This run uses the ASAP7 PDK with modified .lib files. The gates' delay, capacitance and power values were changed, so the results differ from those of the original ASAP7. The other PDK files (.lef, .gds, wire RC) are unchanged.

$ cat src/rtl/pc_branch_unit.sv
// Program counter with jump, flag branch, call/return stack and halt/fault states.
// Latency: one edge from sampled en to pc/depth/state; flush is registered.
// Backpressure: none; en=0 holds every register, HALT/FAULT ignore en until reset.
module pc_branch_unit #(
    parameter int PC_W  = 8,
    parameter int DEPTH = 4
) (
    input  logic                       clk,
    input  logic                       reset,
    input  logic                       en,
    input  logic [4:0]                 op,
    input  logic [2:0]                 sel,
    input  logic                       pol,
    input  logic [PC_W-1:0]            target,
    input  logic [7:0]                 flags,
    output logic [PC_W-1:0]            pc,
    output logic                       flush,
    output logic                       halted,
    output logic                       fault,
    output logic [$clog2(DEPTH):0]     depth
);

    localparam int DW = $clog2(DEPTH) + 1;
    localparam int AW = (DEPTH > 1) ? $clog2(DEPTH) : 1;

    localparam logic [4:0] OP_JMP  = 5'h1B;
    localparam logic [4:0] OP_BRF  = 5'h1C;
    localparam logic [4:0] OP_CALL = 5'h1D;
    localparam logic [4:0] OP_RET  = 5'h1E;
    localparam logic [4:0] OP_HLT  = 5'h1F;

    typedef enum logic [1:0] {
        RUN   = 2'd0,
        HALT  = 2'd1,
        FAULT = 2'd2
    } state_t;

    state_t             state;
    logic [PC_W-1:0]    stack [DEPTH];
    logic [PC_W-1:0]    pc_inc;
    logic [DW-1:0]      depth_m1;
    logic               full;
    logic               empty;
    logic               active;
    logic               brf_taken;
    logic               do_push;

    assign pc_inc    = pc + 1'b1;
    assign depth_m1  = depth - 1'b1;
    assign full      = (depth == DW'(DEPTH));
    assign empty     = (depth == '0);
    assign active    = (state == RUN) && en;
    assign brf_taken = (flags[sel] == pol);
    assign do_push   = active && (op == OP_CALL) && !full;

    assign halted = (state == HALT);
    assign fault  = (state == FAULT);

    // Storage is never cleared; entries above depth are unreachable.
    always_ff @(posedge clk) begin
        if (!reset && do_push) begin
            stack[depth[AW-1:0]] <= pc_inc;
        end
    end

    always_ff @(posedge clk) begin
        if (reset) begin
            pc    <= '0;
            depth <= '0;
            state <= RUN;
            flush <= 1'b0;
        end else begin
            flush <= 1'b0;
            if (active) begin
                case (op)
                    OP_JMP: begin
                        pc    <= target;
                        flush <= 1'b1;
                    end
                    OP_BRF: begin
                        pc    <= brf_taken ? target : pc_inc;
                        flush <= brf_taken;
                    end
                    OP_CALL: begin
                        if (full) begin
                            state <= FAULT;
                        end else begin
                            pc    <= target;
                            depth <= depth + 1'b1;
                            flush <= 1'b1;
                        end
                    end
                    OP_RET: begin
                        if (empty) begin
                            state <= FAULT;
                        end else begin
                            pc    <= stack[depth_m1[AW-1:0]];
                            depth <= depth_m1;
                            flush <= 1'b1;
                        end
                    end
                    OP_HLT: state <= HALT;
                    default: pc <= pc_inc;
                endcase
            end
        end
    end

endmodule

$ cat config.mk
export PLATFORM = asap7
export DESIGN_NAME = pc_branch_unit
export DESIGN_NICKNAME = d
export VERILOG_FILES = /design/src/rtl/pc_branch_unit.sv
export SDC_FILE = /design/constraint.sdc
export NUM_CORES = 1
export LEC_CHECK = 0
export BC_NLDM_LIB_FILES = /design/modified/asap7sc7p5t_AO_RVT_FF_nldm_211120.lib /design/modified/asap7sc7p5t_INVBUF_RVT_FF_nldm_220122.lib /design/modified/asap7sc7p5t_OA_RVT_FF_nldm_211120.lib /design/modified/asap7sc7p5t_SIMPLE_RVT_FF_nldm_211120.lib /design/modified/asap7sc7p5t_SEQ_RVT_FF_nldm_220123.lib
export BUFFER_PORTS_ARGS = -buffer_cell BUFx3_ASAP7_75t_R
export CAP_MARGIN = 20
export CORE_MARGIN = 1
export CORE_UTILIZATION = 45
export CORNER = BC
export CTS_CLUSTER_DIAMETER = 8
export DETAILED_ROUTE_END_ITERATION = 16
export GPL_ROUTABILITY_DRIVEN = 1
export GPL_TIMING_DRIVEN = 0
export PLACE_DENSITY_LB_ADDON = 0.15
export SKIP_LAST_GASP = 1
export SYNTH_ARGS = -nofsm -noshare
export SYNTH_HDL_FRONTEND = slang
export SYNTH_SLANG_ARGS = --single-unit
$ cat constraint.sdc
# times in ps, capacitances in fF
create_clock -name clk -period 215 [get_ports clk]
set_input_delay 32.25 -clock clk [delete_from_list [all_inputs] [get_ports clk]]
set_output_delay 32.25 -clock clk [all_outputs]
set_load 0.5 [all_outputs]
$ cat asap7_excerpts/config.mk
# Excerpt of asap7/config.mk
# A value set with ?= is a default, which the design's own settings replace.
export DONT_USE_CELLS          = *x1p*_ASAP7* *xp*_ASAP7*
export DONT_USE_CELLS          += SDF* ICG*
export IO_PLACER_H             ?= M4
export IO_PLACER_V             ?= M5
export PLACE_DENSITY ?= 0.60
export MIN_ROUTING_LAYER       ?= M2
export MIN_CLK_ROUTING_LAYER   ?= M4
export MAX_ROUTING_LAYER       ?= M7
$ cat asap7_excerpts/tech.lef
# Excerpt of asap7/lef/asap7_tech_1x_201209.lef
LAYER M2
  TYPE ROUTING ;
  DIRECTION HORIZONTAL ;
  WIDTH 0.018 ;
  PITCH 0.045 0.036 ;
END M2
LAYER M3
  TYPE ROUTING ;
  DIRECTION VERTICAL ;
  PITCH 0.036 ;
  WIDTH 0.018 ;
END M3
LAYER M4
  TYPE ROUTING ;
  DIRECTION HORIZONTAL ;
  PITCH 0.048 ;
  WIDTH 0.024 ;
END M4
LAYER M5
  TYPE ROUTING ;
  DIRECTION VERTICAL ;
  PITCH 0.048 ;
  WIDTH 0.024 ;
END M5
LAYER M6
  TYPE ROUTING ;
  DIRECTION HORIZONTAL ;
  PITCH 0.064 ;
  WIDTH 0.032 ;
END M6
LAYER M7
  TYPE ROUTING ;
  DIRECTION VERTICAL ;
  PITCH 0.064 ;
  WIDTH 0.032 ;
  TYPE ROUTING ;
  DIRECTION VERTICAL ;
END M7
# Excerpt of asap7/lef/asap7sc7p5t_28_R_1x_220121a.lef
SITE asap7sc7p5t
  CLASS CORE ;
  SIZE 0.054 BY 0.270 ;
END asap7sc7p5t
$ cat asap7_excerpts/setRC.tcl
# Excerpt of asap7/setRC.tcl
# Resistance in kohm and capacitance in fF, per um of wire. Final timing uses extracted values instead.
set_layer_rc -layer M2 -resistance 4.62311E-02 -capacitance 1.84542E-01
set_layer_rc -layer M3 -resistance 3.63251E-02 -capacitance 1.53955E-01
set_layer_rc -layer M4 -resistance 2.03083E-02 -capacitance 1.89434E-01
set_layer_rc -layer M5 -resistance 1.93005E-02 -capacitance 1.71593E-01
set_layer_rc -layer M6 -resistance 1.18619E-02 -capacitance 1.76146E-01
set_layer_rc -layer M7 -resistance 1.25311E-02 -capacitance 1.47030E-01
set_wire_rc -signal -resistance 3.23151E-02 -capacitance 1.73323E-01
set_wire_rc -clock -resistance 5.13971E-02 -capacitance 1.44549E-01
$ cat asap7_excerpts/modified/cells.lib
/* modified .lib (not the original values) */
/* Excerpt of the modified library that the flow read. It holds, for a selection of cell families,
   the type with the most instances after synthesis. It also covers part of the worst setup path
   after layout. Delay tables are given for some arcs of that path, cut to the rows and columns near
   its slews and loads. Of an arc's conditions, only those that set its delay on the path are kept.
   Further tables are examples, with their first few index points only. Units and nominal
   conditions, the same in each file, are given once. Everything else is left out. */
/* /design/modified/asap7sc7p5t_AO_RVT_FF_nldm_211120.lib (modified) */
library (asap7sc7p5t_AO_RVT_FF_nldm_211120) {
  delay_model : table_lookup;
  capacitive_load_unit (1,ff);
  leakage_power_unit : "1pW";
  time_unit : "1ps";
  voltage_unit : "1V";
  input_threshold_pct_fall : 50;
  input_threshold_pct_rise : 50;
  nom_voltage : 0.77;
  output_threshold_pct_fall : 50;
  output_threshold_pct_rise : 50;
  slew_lower_threshold_pct_fall : 10;
  slew_lower_threshold_pct_rise : 10;
  slew_upper_threshold_pct_fall : 90;
  slew_upper_threshold_pct_rise : 90;
  lu_table_template (delay_template_7x7_x1) {
    variable_1 : input_net_transition;
    variable_2 : total_output_net_capacitance;
  }
  cell (AO21x1_ASAP7_75t_R) {
    area : 0.08748;
    leakage_power () {
      value : 66.4322;
    }
    pin (Y) {
      direction : output;
      function : "(A1 * A2) + (B)";
      max_capacitance : 46.08;
    }
    pin (A1) {
      direction : input;
      capacitance : 0.663409;
    }
    pin (A2) {
      direction : input;
      capacitance : 0.678565;
    }
    pin (B) {
      direction : input;
      capacitance : 0.678875;
    }
  }
  cell (AO221x1_ASAP7_75t_R) {
    area : 0.1458;
    pin (Y) {
      direction : output;
      function : "(A1 * A2) + (B1 * B2) + (C)";
      max_capacitance : 46.08;
      timing () {
        related_pin : "C";
        timing_sense : positive_unate;
        timing_type : combinational;
        when : "(A1 * !A2 * B1 * !B2)";
        cell_fall (delay_template_7x7_x1) {
          index_1 ("10, 20");
          index_2 ("0.72, 1.44");
          values ( \
            "17.0194, 19.0021", \
            "18.7619, 20.739" \
          );
        }
      }
    }
    pin (A1) {
      direction : input;
      capacitance : 0.561106;
    }
    pin (A2) {
      direction : input;
      capacitance : 0.524527;
    }
    pin (B1) {
      direction : input;
      capacitance : 0.610365;
    }
    pin (B2) {
      direction : input;
      capacitance : 0.575217;
    }
    pin (C) {
      direction : input;
      capacitance : 0.571821;
    }
  }
}
/* /design/modified/asap7sc7p5t_INVBUF_RVT_FF_nldm_220122.lib (modified) */
library (asap7sc7p5t_INVBUF_RVT_FF_nldm_211120) {
  lu_table_template (delay_template_7x7_x1) {
    variable_1 : input_net_transition;
    variable_2 : total_output_net_capacitance;
  }
  cell (BUFx2_ASAP7_75t_R) {
    area : 0.0729;
    leakage_power () {
      value : 46.9684;
    }
    pin (Y) {
      direction : output;
      function : "A";
      max_capacitance : 92.16;
    }
    pin (A) {
      direction : input;
      capacitance : 0.605894;
    }
  }
  cell (BUFx6f_ASAP7_75t_R) {
    area : 0.1458;
    pin (Y) {
      direction : output;
      function : "A";
      max_capacitance : 184.32;
      timing () {
        related_pin : "A";
        timing_sense : positive_unate;
        timing_type : combinational;
        cell_fall (delay_template_7x7_x1) {
          index_1 ("10, 20, 40");
          index_2 ("5.76, 11.52");
          values ( \
            "9.73967, 11.5343", \
            "11.7551, 13.5168", \
            "14.6835, 16.5269" \
          );
        }
      }
    }
    pin (A) {
      direction : input;
      capacitance : 1.39982;
    }
  }
  cell (INVx1_ASAP7_75t_R) {
    area : 0.04374;
    leakage_power () {
      value : 26.4191;
    }
    pin (Y) {
      direction : output;
      function : "!A";
      max_capacitance : 46.08;
      timing () {
        related_pin : "A";
        timing_sense : negative_unate;
        timing_type : combinational;
        cell_rise (delay_template_7x7_x1) {
          index_1 ("5, 10, 20");
          index_2 ("0.72, 1.44, 2.88");
          values ( \
            "4.32437, 5.96865, 9.18842", \
            "5.55498, 7.36882, 10.5741", \
            "7.29653, 9.70586, 13.5024" \
          );
        }
      }
    }
    pin (A) {
      direction : input;
      capacitance : 0.752088;
    }
  }
}
/* /design/modified/asap7sc7p5t_OA_RVT_FF_nldm_211120.lib (modified) */
library (asap7sc7p5t_OA_RVT_FF_nldm_211120) {
  lu_table_template (delay_template_7x7_x1) {
    variable_1 : input_net_transition;
    variable_2 : total_output_net_capacitance;
  }
  power_lut_template (power_template_7x7_x1) {
    variable_1 : input_transition_time;
    variable_2 : total_output_net_capacitance;
  }
  cell (OA21x2_ASAP7_75t_R) {
    area : 0.10206;
    leakage_power () {
      value : 103.002;
    }
    pin (Y) {
      direction : output;
      function : "(A1 * B) + (A2 * B)";
      max_capacitance : 92.16;
      internal_power () {
        related_pin : "B";
        when : "(!A1 * A2)";
        rise_power (power_template_7x7_x1) {
          index_1 ("5, 10");
          index_2 ("1.44, 2.88");
          values ( \
            "0.424512, 0.444157", \
            "0.412977, 0.431318" \
          );
        }
      }
    }
    pin (A1) {
      direction : input;
      capacitance : 0.624541;
    }
    pin (A2) {
      direction : input;
      capacitance : 0.654975;
    }
    pin (B) {
      direction : input;
      capacitance : 0.642684;
    }
  }
  cell (OA31x2_ASAP7_75t_R) {
    area : 0.2187;
    pin (Y) {
      direction : output;
      function : "(A1 * B1) + (A2 * B1) + (A3 * B1)";
      max_capacitance : 92.16;
      timing () {
        related_pin : "A3";
        timing_sense : positive_unate;
        timing_type : combinational;
        cell_fall (delay_template_7x7_x1) {
          index_1 ("5, 10");
          index_2 ("1.44, 2.88");
          values ( \
            "16.9171, 19.4961", \
            "18.1937, 20.7679" \
          );
        }
      }
    }
    pin (A1) {
      direction : input;
      capacitance : 0.986628;
    }
    pin (A2) {
      direction : input;
      capacitance : 0.990978;
    }
    pin (A3) {
      direction : input;
      capacitance : 1.17028;
    }
    pin (B1) {
      direction : input;
      capacitance : 0.561726;
    }
  }
}
/* /design/modified/asap7sc7p5t_SIMPLE_RVT_FF_nldm_211120.lib (modified) */
library (asap7sc7p5t_SIMPLE_RVT_FF_nldm_250407) {
  lu_table_template (delay_template_7x7) {
    variable_1 : input_net_transition;
    variable_2 : total_output_net_capacitance;
  }
  power_lut_template (power_template_7x7) {
    variable_1 : input_transition_time;
    variable_2 : total_output_net_capacitance;
  }
  cell (AND3x1_ASAP7_75t_R) {
    area : 0.08748;
    cell_leakage_power : 68.9961;
    leakage_power () {
      value : 68.9961;
    }
    pin (Y) {
      direction : output;
      function : "(A * B * C)";
      max_capacitance : 46.08;
      timing () {
        related_pin : "C";
        timing_sense : positive_unate;
        timing_type : combinational;
        cell_fall (delay_template_7x7) {
          index_1 ("20, 40");
          index_2 ("0.72, 1.44, 2.88");
          values ( \
            "18.0513, 20.2924, 24.326", \
            "22.6103, 24.9325, 29.0334" \
          );
        }
      }
    }
    pin (A) {
      direction : input;
      capacitance : 0.54879;
    }
    pin (B) {
      direction : input;
      capacitance : 0.514455;
    }
    pin (C) {
      direction : input;
      capacitance : 0.54215;
    }
  }
  cell (NAND2x1_ASAP7_75t_R) {
    area : 0.08748;
    cell_leakage_power : 37.9719;
    leakage_power () {
      value : 37.9719;
    }
    pin (Y) {
      direction : output;
      function : "(!A) + (!B)";
      max_capacitance : 46.08;
      timing () {
        related_pin : "A";
        timing_sense : negative_unate;
        timing_type : combinational;
        cell_rise (delay_template_7x7) {
          index_1 ("5, 10, 20");
          index_2 ("0.72, 1.44");
          values ( \
            "5.58356, 7.02518", \
            "6.76367, 8.2139", \
            "8.8519, 10.5774" \
          );
        }
      }
      internal_power () {
        related_pin : "B";
        rise_power (power_template_7x7) {
          index_1 ("5, 10");
          index_2 ("0.72, 1.44, 2.88");
          values ( \
            "0.499855, 0.546503, 0.589185", \
            "0.455897, 0.496369, 0.543444" \
          );
        }
      }
    }
    pin (A) {
      direction : input;
      capacitance : 0.927923;
    }
    pin (B) {
      direction : input;
      capacitance : 0.929273;
    }
  }
  cell (NOR2x1_ASAP7_75t_R) {
    area : 0.08748;
    cell_leakage_power : 32.111;
    leakage_power () {
      value : 32.111;
    }
    pin (Y) {
      direction : output;
      function : "(!A * !B)";
      max_capacitance : 46.08;
      timing () {
        related_pin : "A";
        timing_sense : negative_unate;
        timing_type : combinational;
        cell_rise (delay_template_7x7) {
          index_1 ("5, 10");
          index_2 ("0.72, 1.44, 2.88");
          values ( \
            "8.30596, 10.6185, 15.1415", \
            "9.79789, 12.1842, 16.7298" \
          );
        }
      }
    }
    pin (A) {
      direction : input;
      capacitance : 0.860658;
    }
    pin (B) {
      direction : input;
      capacitance : 0.87231;
    }
  }
  cell (OR2x2_ASAP7_75t_R) {
    area : 0.08748;
    cell_leakage_power : 105.731;
    leakage_power () {
      value : 105.731;
    }
    pin (Y) {
      direction : output;
      function : "(A) + (B)";
      max_capacitance : 92.16;
    }
    pin (A) {
      direction : input;
      capacitance : 0.591343;
    }
    pin (B) {
      direction : input;
      capacitance : 0.589203;
    }
  }
  cell (OR3x1_ASAP7_75t_R) {
    area : 0.08748;
    pin (Y) {
      direction : output;
      function : "(A) + (B) + (C)";
      max_capacitance : 46.08;
      timing () {
        related_pin : "B";
        timing_sense : positive_unate;
        timing_type : combinational;
        cell_fall (delay_template_7x7) {
          index_1 ("10, 20");
          index_2 ("1.44, 2.88");
          values ( \
            "22.1476, 26.2731", \
            "24.2796, 28.4139" \
          );
        }
      }
    }
    pin (A) {
      direction : input;
      capacitance : 0.673306;
    }
    pin (B) {
      direction : input;
      capacitance : 0.631583;
    }
    pin (C) {
      direction : input;
      capacitance : 0.665656;
    }
  }
  cell (XNOR2x2_ASAP7_75t_R) {
    area : 0.16038;
    cell_leakage_power : 104.968;
    leakage_power () {
      value : 104.968;
    }
    pin (Y) {
      direction : output;
      function : "(A * B) + (!A * !B)";
      max_capacitance : 92.16;
      timing () {
        related_pin : "A";
        timing_sense : non_unate;
        timing_type : combinational;
        cell_rise (delay_template_7x7) {
          index_1 ("5, 10, 20");
          index_2 ("1.44, 2.88, 5.76");
          values ( \
            "14.1, 15.6418, 18.41", \
            "14.8857, 16.4312, 19.1965", \
            "16.2608, 17.8043, 20.5768" \
          );
        }
      }
    }
    pin (A) {
      direction : input;
      capacitance : 0.974016;
    }
    pin (B) {
      direction : input;
      capacitance : 0.912906;
    }
  }
}
/* /design/modified/asap7sc7p5t_SEQ_RVT_FF_nldm_220123.lib (modified) */
library (asap7sc7p5t_SEQ_RVT_FF_nldm_220123) {
  lu_table_template (delay_template_7x7) {
    variable_1 : input_net_transition;
    variable_2 : total_output_net_capacitance;
  }
  power_lut_template (passive_power_template_7x1) {
    variable_1 : input_transition_time;
  }
  cell (DFFHQNx1_ASAP7_75t_R) {
    area : 0.2916;
    leakage_power () {
      value : 75.349;
    }
    pin (QN) {
      direction : output;
      function : "IQN";
      max_capacitance : 46.08;
      timing () {
        related_pin : "CLK";
        timing_sense : non_unate;
        timing_type : rising_edge;
        cell_fall (delay_template_7x7) {
          index_1 ("10, 20, 40");
          index_2 ("1.44, 2.88, 5.76, 11.52");
          values ( \
            "32.0927, 37.0617, 44.6804, 57.3765", \
            "34.4285, 39.3922, 47.0134, 59.7356", \
            "37.8007, 42.7633, 50.3844, 63.0976" \
          );
        }
      }
    }
    pin (CLK) {
      direction : input;
      capacitance : 0.52201;
      internal_power () {
        when : "(!D * !QN)";
        fall_power (passive_power_template_7x1) {
          index_1 ("5, 10, 20");
          values ( \
            "0.744537, 0.738527, 0.733178" \
          );
        }
      }
    }
    pin (D) {
      direction : input;
      capacitance : 0.62135;
    }
    ff (IQN,IQNN) {
      clocked_on : "CLK";
      next_state : "!D";
    }
  }
}
Results with the modified .lib:
==> After elaboration in Yosys (flattened, before gate mapping) <==
Memory sizes are Yosys's and may differ from the RTL's.
Cells that the tools add are included.
{ "op_classes": {"n_addsub": 3, "n_lt_le_gt_ge": 1, "eq_ne": 13, "n_mux": 17, "bitwise_logic": 2, "reduce_logical": 14} }
{ "op_table": {"columns": ["op", "n"], "rows": [
  ["$pmux 8 s5", 1],
  ["$eq 5x5->1 const B", 5],
  ["$mux 8", 3],
  ["$reduce_and 4->1", 3],
  ["$add 8x1->8 const B", 1],
  ["$ne 2x2->1 const B", 4],
  ["$mux 3", 2],
  ["$pmux 2 s3", 1],
  ["$pmux 3 s2", 1],
  ["$mux 1", 5],
  ["$logic_and 1x1->1", 4],
  ["$lt 3x4->1 const B", 1],
  ["$mux 2", 2],
  ["$pmux 1 s4", 1],
  ["$add 3x1->3 const B", 1],
  ["$bmux 1 s3", 1],
  ["$eq 3x3->1 const B", 1],
  ["$logic_not 3->1", 1],
  ["$reduce_bool 3->1", 1],
  ["$sub 3x1->3 const B", 1],
  ["$eq 2x1->1 const B", 1],
  ["$eq 2x2->1 const B", 1],
  ["$logic_not 1->1", 2],
  ["$logic_not 2->1", 1],
  ["4 further kinds", 5]
]} }
{ "totals": {"register_bits": 14, "mem_bits_rw": 32, "inputBits": 28, "output_inout_bits": 14, "word_cells": 55, "n_memories": 1} }
{ "memory_table": {"columns": ["name", "depth", "word_bits", "read_ports", "rd_clocked_by_memory_dff", "write_ports", "line", "text"], "rows": [
  ["stack", 4, 8, 1, 0, 1, "39", "logic [PC_W-1:0] stack [DEPTH];"]
]} }

==> Logic depth before layout (Yosys ltp) <==
{ "depth": {"ltp_word": 7, "ltp_mapped": 9, "ltp_nobuf": 6} }

==> Worst setup path before layout <==
Ideal clock, no wire load.
{ "synth_timing": {"path_type": "input-to-reg", "from": "in op[2]", "to": "reg pc[0]", "setup_ps": 13.0, "t_arrival_ps": 172.9, "required_ps": 202.0, "slack_ps": 29.1, "stages": 7, "path_cell_list": "AND3x2 -> AND5x2 -> OR3x1 -> BUFx6f -> OR2x6 -> AO221x1 -> OA31x2"} }
{ "synth_between": {"elab_chain_len": 3, "elab_cells_between_ends": 10, "classes_between": "eq/ne: 7; mux: 1; bitwise: 1; reduce/logical: 1"} }
{ "synth_rtl": {"columns": ["item", "line", "text"], "rows": [
  ["start, declared", "11", "input logic [4:0] op,"],
  ["$eq 5x5->1", "75", "case (op)"],
  ["$ne 2x2->1 (no source line) / $not 1->1 (equally long branches)", null, null],
  ["$reduce_and 4->1 (no source line)", null, null],
  ["end signal, assigned", "77", "pc <= target;"],
  ["end signal, assigned", "81", "pc <= brf_taken ? target : pc_inc;"],
  ["end signal, assigned", "88", "pc <= target;"],
  ["end, declared", "16", "output logic [PC_W-1:0] pc,"]
]} }
Several ways; a longest one is shown, not always the timed one.
A chain may end at the register's enable or synchronous reset.

==> Final worst setup path <==
{ "layout_timing": {"from": "reg depth[2]", "to": "reg pc[2]"} }
{ "layout_between": {"elab_chain_len": 3, "elab_cells_between_ends": 5, "classes_between": "eq/ne: 3; reduce/logical: 2"} }
{ "layout_rtl": {"columns": ["item", "line", "text"], "rows": [
  ["start, declared", "20", "output logic [$clog2(DEPTH):0] depth"],
  ["start signal, assigned", "89", "depth <= depth + 1'b1;"],
  ["start signal, assigned", "98", "depth <= depth_m1;"],
  ["$eq 3x3->1 / $logic_not 3->1 (equally long branches)", "50, 51", null],
  ["$ne 2x2->1 (no source line)", null, null],
  ["$reduce_and 4->1 (no source line) (*)", null, null]
]} }
Mark *: on every way between the ends. The rest lies on a longest branch, timed or not.

==> The excerpt's cells in the synthesized netlist <==
{ "synth_cell_usage": {"columns": ["cell_type", "n", "total_area_um2"], "rows": [
  ["OA21x2", 47, 4.797],
  ["DFFHQNx1", 46, 13.414],
  ["NAND2x1", 42, 3.674],
  ["INVx1", 37, 1.618],
  ["BUFx2", 23, 1.677],
  ["AND3x1", 16, 1.400],
  ["AO21x1", 16, 1.400],
  ["OA31x2", 10, 2.187],
  ["OR2x2", 10, 0.875],
  ["OR3x1", 10, 0.875],
  ["XNOR2x2", 9, 1.443],
  ["NOR2x1", 9, 0.787],
  ["AO221x1", 6, 0.875],
  ["BUFx6f", 1, 0.146],
  ["other types (18)", 63, 8.252],
  ["total", 345, 43.419]
]} }

==> Cell delays on the worst setup path of the routed design <==
Extracted parasitics: loads include the wires, and delays are computed at the effective capacitance, not at the whole load.
{ "layout_launch": {"path_type": "reg-to-reg", "launch_clock_arrival_ps": 26.7} }
{ "layout_path_arcs": {"columns": ["cell_type", "pins", "edges", "input_wire_delay_ps", "input_slew_ps", "output_load_fF", "arc_delay_ps", "t_out_ps"], "rows": [
  ["DFFHQNx1", "CLK->QN", "rise->fall", 0.0, 22.3, 3.15, 40.4, 67.1],
  ["AND3x1", "C->Y", "fall->fall", 0.2, 22.8, 1.83, 22.0, 89.3],
  ["OA211x2", "A2->Y", "fall->fall", 0.1, 13.5, 3.17, 28.3, 117.7],
  ["OR3x1", "B->Y", "fall->fall", 0.3, 16.1, 1.49, 23.5, 141.5],
  ["BUFx6f", "A->Y", "fall->fall", 0.1, 12.2, 10.82, 11.0, 152.6],
  ["OR2x6", "B->Y", "fall->fall", 0.5, 9.4, 6.27, 20.7, 173.8],
  ["AO221x1", "C->Y", "fall->fall", 1.3, 11.9, 1.37, 19.1, 194.2],
  ["OA31x2", "A3->Y", "fall->fall", 0.1, 9.3, 0.73, 16.7, 211.1]
]} }
{ "layout_capture": {"t_arrival_ps": 211.1, "required_ps": 242.8, "slack_ps": 31.7} }

Results with the modified .lib:
==> implementation parameters <==
Parameter                              Value

Status
  Status    completed

Floorplanning
  Horizontal extent of the die    11.8 um
  Num ports    42
  Die area    140 um^2
  Initial core utilization    45.7%
  Site Rows    36
  Standard cell core area    95.0 um^2
  Vertical die dimension    11.8 um

Clocking
  Source-to-sink clock delay at the later pin of the worst-skew pair    28 ps
  CTS tree    built
  Maximum buffer depth of the clock tree    2
  Clock input transition at the sequential cells of the worst setup and hold paths    22 ps
  Clock sink count    46
  Number of buffers created by CTS    5
  Number of instances resized during post-cts repair    0
  Hold Buf Count CTS    0
  Number of H-tree branching levels    2
  Clk Tree Root Cell    BUFx2
  Post-CTS repair timing setup buffer count    0

Timing
  Final-report max-slew violation count    0
  Share of the clock period used by the worst path after layout    85.3%
  Count of final setup violators    0
  Count of final hold-check violations    0
  Achievable clock frequency    5450 MHz
  Final Critical Period    183 ps
  Worst relative slew slack    77.4%
  Hold Worst Slack    20.5 ps
  Unrepaired setup endpoints after global routing    false
  Setup skew after layout    3.23 ps
  Actual slew at the worst max-slew pin    72.2 ps
  Summed negative setup slack over all endpoints    0 ps

GRT
  Global-route wire length before repair    1380 um
  Global route total overflow    0
  Global-route M4 utilization    2.12%
  Layer with the highest usage after global routing    M2
  Pin count of the biggest net entering global routing    16
  M3 Resource Use GR    14.9%
  Via count of the first global-routing pass    2921
  M2 Use GR    18.8%
  Overall track demand over capacity in global routing    7.66%

Layout
  Post-layout nets    418
  Number of antenna diodes    0
  Fraction of final layout cells with drive strength greater than 1    45.8%
  Layout Cell Area excl Fill    49.4 um^2
  Post-layout util    52.0%
  Layout-stage area growth over the synthesis result    13.9%

Logic synthesis
  Share of synthesized area occupied by flip-flops and latches    30.9%
  Most common library cells after synthesis    OA21x2, DFFHQNx1, NAND2x1, INVx1, BUFx2
  Top_reg_cell synth    DFFHQNx1
  Largest area contributor in the synthesized netlist    DFFHQNx1
  Syn Inst Count    345
  Cell with the most instances after synthesis    OA21x2
  Top cells by area in the synthesized netlist    DFFHQNx1, OA21x2, NAND2x1
  Async set-or-reset flop fraction in the synthesized netlist    0%
  Fraction of synthesized cell area taken by the top area cell type    30.9%
  Flops & latches, synth    46
  Syn_nets    373
  Post-synthesis instance area    43.4 um^2
  Count of unique library cells instantiated by Yosys    32
  Number of warnings reported in the yosys synthesis log    1
  Mean area per synthesized cell    0.126 um^2

Job
  Number of maximum-capacitance constraint violations    0

Min path
  Worst hold endpoint    state[1]
  Cell depth of the worst hold path    3
  Class of the worst hold path    in -> reg
  Hold path start    reset

Setup path
  Data arrival time at the worst-slack endpoint    211 ps
  Slowest cell delay on critical path    40 ps
  Required time at the worst-slack endpoint    243 ps
  WP depth    7
  Reg2Reg Depth    7
  Cell with the largest stage delay on the worst path    DFFHQNx1
  Buffers and inverters on the worst path    1
  Worst-path fanout max    9
  Worst R2R Start    depth[2]
  Crit. End Element    register
  Top Family by Delay on Critical Path    simple AND/OR/NAND/NOR gates
  Startpoint type of the worst setup path    register
  Path type of the worst setup path    reg -> reg
  Minimum setup slack among reg-to-reg paths    32 ps
  Worst reg2reg path endpoint    pc[2]
  Sequence of cells on the critical path    AND3x1, OA211x2, OR3x1, BUFx6f, OR2x6, AO221x1, OA31x2

Route
  Number of optimization iterations in the first detailed-route pass    4
  Initial drt markers    65
  Detailed-route via count    3091
  Routed WL    864 um
  Antenna violation net count after detailed routing    0
  DR DRC count    0
  Mean routed wirelength per cell    1.87 um
  Detailed-route vias per instance    6.68

Place
  Placer's final routability congestion estimate    0.531
  Area of placed instances    48.8 um^2
  DPL Wire Length    656 um
  Port Buffers    38

Power
  Leakage power total    0.0247 uW
  Total power divided by cell area    14800 mW/mm^2
  Max VDD drop    3.96 mV
[routing by layer]
metal  up-vias  wire [um]
M7           -          0
M6           0          0
M5           0         24
M4          33         68
M3         123        394
M2        1665        376
M1        1270          -
[logic make-up after synthesis]
group	synth area share [%]
AOI/OAI and AO/OA	32.5
xor gates and xnor gates	4.06
buffers and inverters	8.36
DFF	30.9
and+or+nand+nor	24.2
[cell usage in the layout, fill, tap and decap left out, types with 3 or more instances in the layout]
cell      netlist  layout
OR3x1          10      10
OAI21x1        11      11
BUFx2          23      28
AND3x1         16      16
NOR2x1          9       9
OR2x2          10      10
AOI211x1        9       9
AO221x1         6       6
OA211x2        16      16
INVx1          37      37
OA21x2         47      47
NAND2x1        42      42
OA31x2         10      10
NOR3x1          3       3
XNOR2x2         9       9
BUFx3           1      39
AO21x1         16      16
DFFHQNx1       46      46
AND2x2          8       8
[per-stage QoR]
| step | instances | total power [uW] | worst slack [ps] |
|---|---|---|---|
| after global placement | 455 | 572 | 12.0 |
| after floorplan | 345 | 532 | 29.1 |
| after CTS | 463 | 735 | 31.5 |
| after global routing | 463 | 749 | 26.7 |
| after detailed placement | 455 | 572 | 11.5 |
| final | 463 | 732 | 31.7 |
[state kept, by name (all words and copies together), names as in the netlist]
| name | count |
|---|---|
| depth | 3 |
| flush | 1 |
| state | 2 |
| stack | 32 |
| pc | 8 |
[power breakdown]
| part | internal [uW] | switching, uW | leakage, uW |
|---|---|---|---|
| Combinational | 125 | 63.9 | 0.0212 |
| Clock | 54.3 | 118 | 0.000250 |
| Sequential | 354 | 16.1 | 0.00327 |
[worst max-delay path by stage]
stage	start	end	slack, ps
finish	depth[2]	pc[2]	32
global route	depth[1]	pc[5]	27
CTS	pc[1]	pc[6]	32
detailed placement	op[2]	pc[2]	12
global placement	op[2]	pc[2]	12
floorplan	op[2]	pc[0]	29
[area by class of cell]
cell class,count,area [um^2]
plain buffers,26,2.01
well taps,72,2.10
clock buffers,5,0.365
fillers,528,45.6
inverters,37,1.62
flip-flops and latches,46,13.4
multi-input cells,236,26.4
clock inverters,3,0.233
repair buffers,38,3.32
[worst min-delay path, delay by kind of cell]
kind                   cells  cell delay (ps)
AOI/OAI and AO/OA          1                6
buffers and inverters      2               20
No activity file was read; power rests on OpenSTA's default activity.
